**src/rtl/instr_fetch_queue.sv**
```systemverilog
// Fetch PC owner: one outstanding req/ack read at a time, DEPTH-entry prefetch buffer to decode.
// First instruction valid 2 edges after reset; 1 word/cycle; fetch pauses while the buffer is full.
module instr_fetch_queue #(
  parameter int             W        = 32,
  parameter int             DEPTH    = 4,
  parameter logic [W-1:0]   RESET_PC = '0
) (
  input  logic         clk,
  input  logic         rst,
  output logic         mem_req,
  output logic [W-1:0] mem_addr,
  input  logic         mem_ack,
  input  logic [W-1:0] mem_rdata,
  input  logic         redirect,
  input  logic [W-1:0] redirect_pc,
  output logic         instr_valid,
  input  logic         instr_ready,
  output logic [W-1:0] instr,
  output logic [W-1:0] instr_pc
);

  localparam int AW = $clog2(DEPTH);
  localparam int CW = $clog2(DEPTH + 1);
  localparam logic [CW-1:0] FULL = CW'(DEPTH);

  typedef enum logic [1:0] {IDLE, REQ, DROP} state_t;

  typedef struct packed {
    logic [W-1:0] pc;
    logic [W-1:0] dat;
  } entry_t;

  state_t        state, state_nxt;
  logic [W-1:0]  fetch_pc, fetch_pc_nxt;
  entry_t        buf_q [DEPTH];
  logic [AW-1:0] rd_ptr, wr_ptr;
  logic [CW-1:0] count, count_nxt;
  logic          push, pop;

  // Redirect wins over both queue ports in the same cycle.
  assign push = (state == REQ) && mem_ack && !redirect;
  assign pop  = instr_valid && instr_ready && !redirect;

  always_comb begin
    count_nxt = count;
    if (push && !pop) begin
      count_nxt = count + CW'(1);
    end else if (pop && !push) begin
      count_nxt = count - CW'(1);
    end
  end

  always_comb begin
    state_nxt    = state;
    fetch_pc_nxt = fetch_pc;
    case (state)
      IDLE: begin
        if (redirect) begin
          fetch_pc_nxt = redirect_pc;
        end else if (count < FULL) begin
          state_nxt = REQ;
        end
      end
      REQ: begin
        if (redirect) begin
          fetch_pc_nxt = redirect_pc;
          state_nxt    = mem_ack ? IDLE : DROP;
        end else if (mem_ack) begin
          fetch_pc_nxt = fetch_pc + W'(1);
          state_nxt    = (count_nxt < FULL) ? REQ : IDLE;
        end
      end
      DROP: begin
        // The in-flight read still has to complete; its data is thrown away.
        if (redirect) begin
          fetch_pc_nxt = redirect_pc;
        end
        if (mem_ack) begin
          state_nxt = IDLE;
        end
      end
      default: state_nxt = IDLE;
    endcase
  end

  always_ff @(posedge clk) begin
    if (!rst) begin
      state    <= IDLE;
      fetch_pc <= RESET_PC;
      rd_ptr   <= '0;
      wr_ptr   <= '0;
      count    <= '0;
    end else begin
      state    <= state_nxt;
      fetch_pc <= fetch_pc_nxt;
      if (redirect) begin
        rd_ptr <= '0;
        wr_ptr <= '0;
        count  <= '0;
      end else begin
        if (push) begin
          wr_ptr <= wr_ptr + AW'(1);
        end
        if (pop) begin
          rd_ptr <= rd_ptr + AW'(1);
        end
        count <= count_nxt;
      end
    end
  end

  always_ff @(posedge clk) begin
    if (rst && push) begin
      buf_q[wr_ptr] <= '{pc: fetch_pc, dat: mem_rdata};
    end
  end

  assign mem_req     = (state == REQ) || (state == DROP);
  assign mem_addr    = fetch_pc;
  assign instr_valid = (count != '0);
  assign instr       = instr_valid ? buf_q[rd_ptr].dat : '0;
  assign instr_pc    = instr_valid ? buf_q[rd_ptr].pc  : '0;

endmodule

```
**config.mk**
```make
export PLATFORM = ihp-sg13g2
export DESIGN_NAME = instr_fetch_queue
export DESIGN_NICKNAME = d
export VERILOG_FILES = /design/src/rtl/instr_fetch_queue.sv
export SDC_FILE = /design/constraint.sdc
export NUM_CORES = 1
export LEC_CHECK = 0
export ABC_AREA = 1
export BUFFER_PORTS_ARGS = -buffer_cell sg13g2_buf_2
export CAP_MARGIN = 30
export CORE_UTILIZATION = 45
export CTS_CLUSTER_SIZE = 4
export DETAILED_ROUTE_END_ITERATION = 12
export PLACE_DENSITY = 0.65
export RECOVER_POWER = 100
export SYNTH_ARGS = -nofsm -noshare
export SYNTH_HDL_FRONTEND = slang
export SYNTH_SLANG_ARGS = --single-unit
```
**constraint.sdc**
```tcl
create_clock -name clk -period 2.6 [get_ports clk]
set_input_delay 0.26 -clock clk [delete_from_list [all_inputs] [get_ports clk]]
set_output_delay 0.26 -clock clk [all_outputs]
set_load 0.005 [all_outputs]
```
==> results of run 1 <==
metal layers:
metal	track usage (%)	vias to the layer above	wire (um)
Metal1	-	6918	-
Metal2	21.2	5727	27700
Metal3	15.7	152	25500
Metal4	0	0	699
Metal5	0	-	0
layout by cell type (no fill, tap or decap), types with 9 or more instances in the layout:
| cell | count |
|---|---|
| o21ai_1 | 358 |
| nand2_1 | 313 |
| tiehi | 299 |
| dfrbpq_1 | 296 |
| buf_1 | 199 |
| buf_2 | 170 |
| a21oi_1 | 169 |
| inv_1 | 146 |
| nand2b_1 | 141 |
| buf_16 | 96 |
| nand3_1 | 81 |
| nor2_1 | 20 |
| a21o_1 | 17 |
| xnor2_1 | 9 |
timing repair:
action | in CTS | in global routing
setup buffers | 1 | 15
setup endpoints to repair | 1 | 8
gates resized for setup | 0 | 6
pin swaps | 1 | 16
cells by family (layout without fill, tap and decap cells):
kind of cell    count (synthesis)  after routing  synth area share, %
simple gates                  583            583                 17.9
compound gates                553            553                 19.4
flops                         299            299                 55.4
buf+inv                       277            623                 6.75
xor+xnor                       10             10                0.549
other cells                     1            299               0.0274
flip-flops by register name (all words and copies together) (netlist names), named ones only:
name / count
buf_q: 256
mem_addr: 32
count: 3
rd_ptr: 2
state: 2
wr_ptr: 2
critical path, stage by stage, from the launching register on:
cell and delay (ps):
dfrbpq_1 180, nand2_2 70, nor3_2 120, nand4_1 180, nor3_2 140, nand4_1 190, nor3_2 180, nand4_1 170
nor3_2 180, nand3_1 160, nor3_2 170, nand3_1 110, buf_1 100, nor3_2 170, nand2_1 80, nand2_1 40
nand3_1 80, nand2_1 60, a21oi_2 50
final cells by class:
cell class                 instances  area [um2]  area share (%)
clock inverter                     1        5.44          0.0155
timing repair buffer             375        3070            8.75
tie                              299        2170            6.18
inverter                         150         836            2.38
sequential                       299       14700            41.7
clock buffer                      97        4380            12.5
multi-input combinational       1146       10000            28.5
worst max-delay path by stage:
stage              endpoint  cells after the start
2_1_floorplan  mem_addr[29]                     17
3_3_place_gp   mem_addr[28]                     16
3_5_place_dp   mem_addr[30]                     16
4_1_cts        mem_addr[29]                     16
5_1_grt        mem_addr[31]                     17
6_report       mem_addr[31]                     18
power breakdown:
group	switching, mW	internal, mW
clock network	1.91	5.36
registers	0.124	6.69
logic	0.449	0.327
total	2.49	12.4
through the flow:
step | hold WS (ps) | setup slack, ps | std cells
2_1_floorplan | 266 | 145 | 2021
3_3_place_gp | 275 | 99.3 | 2253
3_5_place_dp | 279 | 49.3 | 2253
4_1_cts | 43.8 | 52.2 | 2352
5_1_grt | 40.4 | -206 | 2367
6_report | 81.2 | 45.9 | 2367
==> summary.md, run 1 <==
| Metric | Value |
|---|---|
| Area Overhead vs Synth | `32.8%` |
| Die ar. | `77000 um2` |
| Post-Syn Area per Cell | `15.4 um2` |
| Top FF cell, synth | `dfrbpq_1` |
| Clock sinks | `299` |
| RD Place Congestion | `0.527` |
| CP Launch Type | `register` |
| CP startpoint | `mem_addr[1]` |
| Antenna cells | `0` |
| Die Ht | `277 um` |
| Post-synth cell types | `28` |
| FF-to-FF path depth | `18` |
| Endpoint class of the critical path | `register` |
| Data arrival time of the worst path | `2820 ps` |
| Final setup fails | `0` |
| Maximum vdd drop | `0.0203 V` |
| Initial Utilization | `45.9%` |
| Ratio of cells with drive above 1 in the final layout | `12.4%` |
| Req. time, crit path | `2870 ps` |
| Worst r2r src | `mem_addr[1]` |
| Critical path class | `reg -> reg` |
| Most common cell in the netlist | `o21ai_1` |
| Drt initial violations | `565` |
| Hold endpoint | `mem_addr[0]` |
| Max Fclk | `0.392 GHz` |
| Routed via count | `12797` |
| Final Cell Area | `35100 um2` |
| Nets | `2432` |
| Final slew viol count | `0` |
| Clock root cell | `buf_8` |
| Clock transition at the registers of the reported paths | `20 ps` |
| H-tree levels | `4` |
| Total GRT Usage | `9.12%` |
| Largest net degree at the start of global routing | `17` |
| Port buffer count | `166` |
| Number of global-route vias before repair | `13068` |
| Placed cell areas | `30600 um2` |
| Max-fanout violation count | `1` |
| Failing checks | `max-fanout violations` |
| Design Power | `14.9 mW` |
| Fill cell count | `2995` |
| CTS tree | `done` |
| Post-Route WL | `53.9 mm` |
| Final hold violation count | `0` |
| First-pass GRT wire length | `84.7 mm` |
| DP HPWL | `40.5 mm` |
| Status | `complete, but fails checks` |
| Synth warn | `1` |
| Worst slew pin tran | `446 ps` |
| Rel. slew slack | `82.2%` |
| Period utilization | `98.2%` |
| Top-Level Pins | `167` |
| CTS max path bufs | `3` |
| Max-cap violations | `0` |
| Number of well taps | `0` |
| CORE AREA | `57600 um2` |
| Clock Latency Late Sink | `390 ps` |
| Flops & latches, synth | `299` |
| FP Rows | `63` |
| Clk_skew | `7.14 ps` |
| Worst hold path type | `in -> reg` |
| Drt wl/cell | `22.8 um` |
| Synth top area share | `55.4%` |
| Routed Antenna Nets | `0` |
| Router iterations before antenna repair | `5` |
| R2r endpoint | `mem_addr[31]` |
| # hold bufs at CTS | `0` |
| Antenna violations before repair | `0` |
| Power Density | `423 nW/um2` |
| GRT overflow | `0` |
| Sum Neg Setup Slack | `0 ps` |
| Layout Utilization | `61.0%` |
| Critical path fanouts, max | `5` |
| Top cells by area in the synthesized netlist | `dfrbpq_1, o21ai_1, nand2_1, a21oi_1, nand2b_1` |
| Gate Count Post-Synth | `1723` |
| RSZ-0062 raised after global routing | `true` |
| R2R setup slack | `50 ps` |
| Post-synth top cells | `o21ai_1, nand2_1, dfrbpq_1` |
| Residual DRC | `0` |
| Mapped Area | `26500 um2` |
| Minimum clock period | `2550 ps` |
| Leak | `1640 nW` |
| Die X | `277 um` |
| Sequential area share after synthesis | `55.4%` |
| Num CTS Buffers | `92` |
| Vias/cell | `5.41` |
| Cell count of the worst hold path | `3` |
| Hold path start | `redirect_pc[0]` |
| Area leader, netlist | `dfrbpq_1` |
Power figures use the tool's default switching activity.
==> inputs of run 2 (changes only) <==
- HOLD_SLACK_MARGIN: unset -> 0.15
==> run 2 against run 1 <==
The run still ends with max-fanout violations unresolved. Count of clock-buffer cells in the layout unchanged. Critical path depth did not move. Largest cell class unchanged. Maximum frequency up 0.34%. First-iteration DRC count fell by 2.1%. Highest routed layer unchanged.
==> summary.md, run 2 (synthesis gave the netlist of run 1 again) <==
| Metric | Value |
|---|---|
| Post-route worst setup slack | `54.6 ps (was 45.9 ps)` |
| Power Density | `414 nW/um2 (was 423 nW/um2)` |
| GRT overflow | `0 (unchanged)` |
| Clock Latency Late Sink | `390 ps (about the same)` |
| DP HPWL | `40.5 mm (unchanged)` |
| Top-Level Pins | `167 (unchanged)` |
| Final hold violation count | `0 (unchanged)` |
| Status | `complete, but fails checks (unchanged)` |
| Nets | `2488 (was 2432)` |
| Most common cell after layout, fill and taps aside | `o21ai_1 (unchanged)` |
| Post-Route WL | `54.7 mm (was 53.9 mm)` |
| Fin cells | `2423 (was 2367)` |
| Max incr delay on CP | `180 ps (was 190 ps)` |
| Clock transition at the registers of the reported paths | `20 ps (about the same)` |
| Initial Utilization | `45.9% (unchanged)` |
| Crit path max-delay family | `simple AND/OR/NAND/NOR gates (unchanged)` |
| Fill cell count | `2925 (was 2995)` |
| Req. time, crit path | `2870 ps (about the same)` |
| Most frequent cells in the layout | `o21ai_1, nand2_1, tiehi (unchanged)` |
| Number of flip-flops in the largest register | `256 (unchanged)` |
| Die ar. | `77000 um2 (unchanged)` |
| Critical path fanouts, max | `5 (unchanged)` |
| Final setup fails | `0 (unchanged)` |
| Die X | `277 um (unchanged)` |
| Antenna cells | `0 (unchanged)` |
| Die Ht | `277 um (unchanged)` |
| Data arrival time of the worst path | `2810 ps (was 2820 ps)` |
| Routed Antenna Nets | `0 (unchanged)` |
| Port buffer count | `166 (unchanged)` |
| Sequential cell area | `14700 um2 (about the same)` |
| Drt initial violations | `553 (was 565)` |
| CTS tree | `done (unchanged)` |
| Failing checks | `max-fanout violations (unchanged)` |
| Final slew viol count | `0 (unchanged)` |
| Maximum vdd drop | `0.0203 V (about the same)` |
| CP Launch Type | `register (unchanged)` |
| WP buf/inv | `1 (unchanged)` |
| RD Place Congestion | `0.527 (unchanged)` |
| Worst hold path type | `in -> reg (unchanged)` |
| Period utilization | `97.9% (was 98.2%)` |
| First-pass GRT wire length | `86.3 mm (was 84.7 mm)` |
| Critical path class | `reg -> reg (unchanged)` |
| Routed via count | `13012 (was 12797)` |
| CORE AREA | `57600 um2 (unchanged)` |
| Residual DRC | `0 (unchanged)` |
| Max Fclk | `0.393 GHz (was 0.392 GHz)` |
| CTS max path bufs | `3 (unchanged)` |
| Number of global-route vias before repair | `13336 (was 13068)` |
| Clock sinks | `299 (unchanged)` |
| Cell mode on critical path | `nor3_2 (unchanged)` |
| Worst slew pin tran | `447 ps (was 446 ps)` |
| Drt wl/cell | `22.6 um (was 22.8 um)` |
| FP Rows | `63 (unchanged)` |
| Clock root cell | `buf_8 (unchanged)` |
| Antenna violations before repair | `0 (unchanged)` |
| Max-fanout violation count | `1 (unchanged)` |
| Placed cell count | `2253 (unchanged)` |
| Minimum clock period | `2550 ps (about the same)` |
| RSZ-0062 raised after global routing | `true (unchanged)` |
| Vias/cell | `5.37 (was 5.41)` |
| H-tree levels | `4 (unchanged)` |
| Router iterations before antenna repair | `5 (unchanged)` |
| Design Power | `14.9 mW (about the same)` |
| Area Overhead vs Synth | `36.3% (was 32.8%)` |
| Total GRT Usage | `9.27% (was 9.12%)` |
| Top reg by flops | `buf_q (unchanged)` |
| Crit-path slowest cell | `dfrbpq_2 (was nand4_1)` |
| Max-cap violations | `0 (unchanged)` |
| Rel. slew slack | `82.2% (about the same)` |
| Leak | `1610 nW (was 1640 nW)` |
| Placement Setup Slack | `49.3 ps (unchanged)` |
| Largest net degree at the start of global routing | `17 (unchanged)` |
| Number of well taps | `0 (unchanged)` |
| Clk_skew | `7.25 ps (was 7.14 ps)` |
| Footprint of the multi-input gates | `10000 um2 (unchanged)` |
| Ratio of cells with drive above 1 in the final layout | `12.1% (was 12.4%)` |
| Critical Path, Cell by Cell | `nand2_2, nor3_2, nand4_1, nor3_2, nand4_1, nor3_2, nand4_1, nor3_2, nand3_1, nor3_2, nand3_1, buf_1, nor3_2, nand2_1, nand2_1, nand3_1, nand2_1, a21oi_2 (unchanged)` |
| Endpoint class of the critical path | `register (unchanged)` |
| Num CTS Buffers | `92 (unchanged)` |
[run 2: cell count changes in the layout (fill, tap and decap cells not counted)]
cell,previous run,this run
dfrbpq_1,296,295
dfrbpq_2,3,4
dlygate4sd3_1,0,56
[run 2: path summary, 6_finish.rpt]
check	from	endpoint	slack, ps	cells past startpoint
worst max-delay path	mem_addr[0]	mem_addr[31]	50	18
worst min-delay path	redirect_pc[24]	mem_addr[24]	190	4
worst max register to register	mem_addr[0]	mem_addr[31]	50	18
worst min register to register	buf_q[2][10]	buf_q[2][10]	280	2
[run 2: where the power goes]
group,internal (mW),switching (mW)
Clock,5.36,1.91
Sequential,6.69,0.124
Combinational,0.371,0.458
Total,12.4,2.50
[run 2: per-layer routing]
| metal | GRT usage [%] | vias to the layer above | part of all wire, % | routed length [um] |
|---|---|---|---|---|
| Metal1 | - | 7028 | - | - |
| Metal5 | 0 | - | 0 | 0 |
| Metal4 | 0 | 0 | 1.3 | 693 |
| Metal3 | 15.8 | 136 | 47 | 25600 |
| Metal2 | 21.8 | 5848 | 52 | 28400 |
[run 2: final cells by class]
cell class              instances  area share [%]
flip-flops and latches        299            40.6
multi-input cells            1146            27.8
clock buffers                  97            12.1
repair buffers                431            11.1
tie cells                     299            6.02
inverters                     150            2.32
clock inverters                 1          0.0151
[run 2: metrics by stage]
stage	TNS (ps)	util, %	hold WS, ps	instance area [um2]
global route	-1000	62.6	156	36100
detailed placement	0	53.2	279	30600
finish	0	62.6	185	36100
global placement	0	53.2	275	30600
CTS	0	62.4	152	35900
floorplan	0	-	266	28600
[run 2: what timing repair did]
item / in CTS / in global routing
pin swaps: 1 / 16
hold buffers: 56 / 0
hold endpoints to repair: 150 / 0
setup buffers: 1 / 15
endpoints found under the setup margin: 1 / 8
resized for setup: 0 / 7
[run 2: tightest hold or removal path, cell delays in order]
cell and delay [ps]:
buf_2 60, o21ai_1 90, a21o_1 70, a21oi_1 50
==> inputs of run 3 (changes only) <==
- ABC_AREA: 1 -> unset
- CORE_MARGIN: unset -> 24
==> run 3 against run 2 <==
The flow still finishes with violations (max-fanout violations). Total power is 1.6% lower. Setup slack gained 320 ps. Flip-flop and latch count is the same. Cell count down 29%. Count of clock-buffer cells in the layout did not move. Combinational power decreased by 14%. Via count fell by 25%. Register-to-register slack better by 370 ps. Sequential share of layout area up 1.3 points. Synthesized cell count shrank 37%. Wire length fell by 4.2%. Maximum frequency increased by 14%. Critical endpoint is now instr_pc[28]. Largest cell class unchanged.
==> summary.md, run 3 <==
| Metric | Value |
|---|---|
| FF-to-FF path depth | `8 (was 18)` |
| Post-Route WL | `52.4 mm (was 54.7 mm)` |
| Worst r2r src | `state[0] (was mem_addr[0])` |
| Crit-path slowest cell | `buf_1 (was dfrbpq_2)` |
| Req. time, crit path | `2340 ps (was 2870 ps)` |
| H-tree levels | `4 (unchanged)` |
| Max-cap violations | `0 (unchanged)` |
| Max incr delay on CP | `390 ps (was 180 ps)` |
| Ratio of cells with drive above 1 in the final layout | `10.1% (was 12.1%)` |
| R2r endpoint | `buf_q[1][3] (was mem_addr[31])` |
| Top FF cell, synth | `dfrbpq_1 (unchanged)` |
| Mapped Area | `26700 um2 (was 26500 um2)` |
| Top reg by flops | `buf_q (unchanged)` |
| RD Place Congestion | `0.539 (was 0.527)` |
| CP Launch Type | `register (unchanged)` |
| Final slew viol count | `0 (unchanged)` |
| Num CTS Buffers | `92 (unchanged)` |
| GRT overflow | `0 (unchanged)` |
| Minimum clock period | `2230 ps (was 2550 ps)` |
| Post-synth top cells | `dfrbpq_1, mux2_1, and2_1 (was o21ai_1, nand2_1, dfrbpq_1)` |
| Endpoint class of the critical path | `output pin (was register)` |
| Rel. slew slack | `68.7% (was 82.2%)` |
| Nets | `1789 (was 2488)` |
| Worst hold path type | `in -> reg (unchanged)` |
| Leak | `1720 nW (was 1610 nW)` |
| Residual DRC | `0 (unchanged)` |
| Number of well taps | `0 (unchanged)` |
| Clock Latency Late Sink | `400 ps (was 390 ps)` |
| Critical Path, Cell by Cell | `buf_1, buf_1, mux4_1, and2_1, buf_1 (was nand2_2, nor3_2, nand4_1, nor3_2, nand4_1, nor3_2, nand4_1, nor3_2, nand3_1, nor3_2, nand3_1, buf_1, nor3_2, nand2_1, nand2_1, nand3_1, nand2_1, a21oi_2)` |
| Flops & latches, synth | `299 (unchanged)` |
| Most frequent cells in the layout | `dfrbpq_1, tiehi, mux2_1 (was o21ai_1, nand2_1, tiehi)` |
| Drt initial violations | `498 (was 553)` |
| Most common cell in the netlist | `dfrbpq_1 (was o21ai_1)` |
| Resize count post-CTS | `0 (unchanged)` |
| First-pass GRT wire length | `79.5 mm (was 86.3 mm)` |
| Top cells by area in the synthesized netlist | `dfrbpq_1, mux2_1, mux4_1, buf_8, and2_1 (was dfrbpq_1, o21ai_1, nand2_1, a21oi_1, nand2b_1)` |
| CP Capture Point | `instr_pc[28] (was mem_addr[31])` |
| Critical path class | `reg -> out (was reg -> reg)` |
| Antenna violations before repair | `0 (unchanged)` |
| Power Density | `420 nW/um2 (was 414 nW/um2)` |
| Failing checks | `max-fanout violations (unchanged)` |
| Hold Slack | `178 ps (was 185 ps)` |
| Worst slew pin tran | `785 ps (was 447 ps)` |
| Maximum vdd drop | `0.00524 V (was 0.0203 V)` |
| Largest net degree at the start of global routing | `17 (unchanged)` |
| Synth top area share | `54.8% (was 55.4%)` |
| Synth warn | `1 (unchanged)` |
| CTS max path bufs | `3 (unchanged)` |
| CTS tree | `done (unchanged)` |
| Die X | `292 um (was 277 um)` |
| Number of flip-flops in the largest register | `256 (unchanged)` |
| Router iterations before antenna repair | `4 (was 5)` |
| Clk_skew | `17.7 ps (was 7.25 ps)` |
| Routed Antenna Nets | `0 (unchanged)` |
| Routed via count | `9800 (was 13012)` |
| Die ar. | `85100 um2 (was 77000 um2)` |
| Top-Level Pins | `167 (unchanged)` |
| Max-fanout violation count | `1 (unchanged)` |
| Drt wl/cell | `30.4 um (was 22.6 um)` |
| Final hold violation count | `0 (unchanged)` |
| RSZ-0062 raised after global routing | `false (was true)` |
| Max Fclk | `0.449 GHz (was 0.393 GHz)` |
| Number of global-route vias before repair | `10748 (was 13336)` |
| DP HPWL | `39.0 mm (was 40.5 mm)` |
| Cell mode on critical path | `buf_1 (was nor3_2)` |
| Gate Count Post-Synth | `1077 (was 1723)` |
| Initial Utilization | `46.1% (was 45.9%)` |
| R2R setup slack | `420 ps (was 50 ps)` |
| Final Cell Area | `35000 um2 (was 36100 um2)` |
| Antenna cells | `0 (unchanged)` |
| Placed cell areas | `29900 um2 (was 30600 um2)` |
| Sum Neg Setup Slack | `0 ps (unchanged)` |
| FP Rows | `63 (unchanged)` |
| Area leader, netlist | `dfrbpq_1 (unchanged)` |
| Clock sinks | `299 (unchanged)` |
| Die Ht | `292 um (was 277 um)` |
| Final setup fails | `0 (unchanged)` |
| Status | `complete, but fails checks (unchanged)` |
| Data arrival time of the worst path | `1970 ps (was 2810 ps)` |
| Clock root cell | `buf_8 (unchanged)` |
| Total GRT Usage | `8.06% (was 9.27%)` |
| CORE AREA | `58000 um2 (was 57600 um2)` |
| Post-synth cell types | `37 (was 28)` |
| Vias/cell | `5.68 (was 5.37)` |
| Critical path fanouts, max | `7 (was 5)` |
| Area Overhead vs Synth | `30.8% (was 36.3%)` |
| Post-Syn Area per Cell | `24.8 um2 (was 15.4 um2)` |
| Clock transition at the registers of the reported paths | `20 ps (about the same)` |
| Sequential area share after synthesis | `54.8% (was 55.4%)` |
| Port buffer count | `166 (unchanged)` |
| Period utilization | `85.7% (was 97.9%)` |
==> run 3: critical path, delay by kind of cell (launching register included) <==
kind	cells	cell delay, ps
simple gates	1	110
buf+inv	3	760
mux	1	380
flops	1	320
==> run 3: worst min path at each step <==
stage                         start      endpoint  slack [ps]  depth (start not counted)
finish              redirect_pc[25]  mem_addr[25]         180                          4
global route        redirect_pc[25]  mem_addr[25]         160                          4
CTS                 redirect_pc[25]  mem_addr[25]         150                          4
detailed placement     buf_q[3][57]  buf_q[3][57]         310                          1
global placement       buf_q[2][62]  buf_q[2][62]         310                          1
floorplan              buf_q[1][10]  buf_q[1][10]         300                          1
==> run 3: cells by family after synthesis <==
logic type | count (synthesis) | synth area share, %
simple gates | 227 | 8.07
compound gates | 85 | 3.26
xor+xnor | 7 | 0.380
buf+inv | 127 | 6.18
mux | 331 | 27.3
other cells | 1 | 0.0272
flops | 299 | 54.8
==> run 3: area by class of cell <==
| type | instances | area, um2 |
|---|---|---|
| multi-input combinational | 650 | 10400 |
| timing repair buffer | 362 | 3290 |
| tie | 299 | 2170 |
| inverter | 16 | 87.1 |
| sequential | 299 | 14600 |
| clock inverter | 1 | 5.44 |
| clock buffer | 97 | 4380 |
| fill | 2804 | 23000 |
==> run 3: where the power goes <==
group	switching (mW)	internal [mW]	total (mW)
sequential	0.108	6.58	6.69
combinational	0.301	0.412	0.713
clock	1.92	5.36	7.28
total	2.33	12.4	14.7
==> run 3: per-layer routing <==
metal   global-route usage (%)  wire, um  vias up
Metal3                    13.8     24700      130
Metal4                       0       736        0
Metal2                    18.9     26900     4456
Metal5                       0         0        -
Metal1                       -         -     5214
==> run 3: through the flow <==
stage / utilization [%] / total power, mW / std cells / setup WS, ps
floorplan: - / 7.20 / 1375 / 1240
global placement: 51.5 / 7.39 / 1567 / 672
detailed placement: 51.5 / 7.39 / 1567 / 617
CTS: 60.7 / 14.7 / 1724 / 510
global route: 60.3 / 15.0 / 1724 / 246
finish: 60.3 / 14.7 / 1724 / 373
==> run 3: timing repair <==
action / 4_1_cts / 5_1_grt
endpoints found under the hold margin: 157 / 0
setup buffers: 0 / 0
hold buffers: 59 / 0
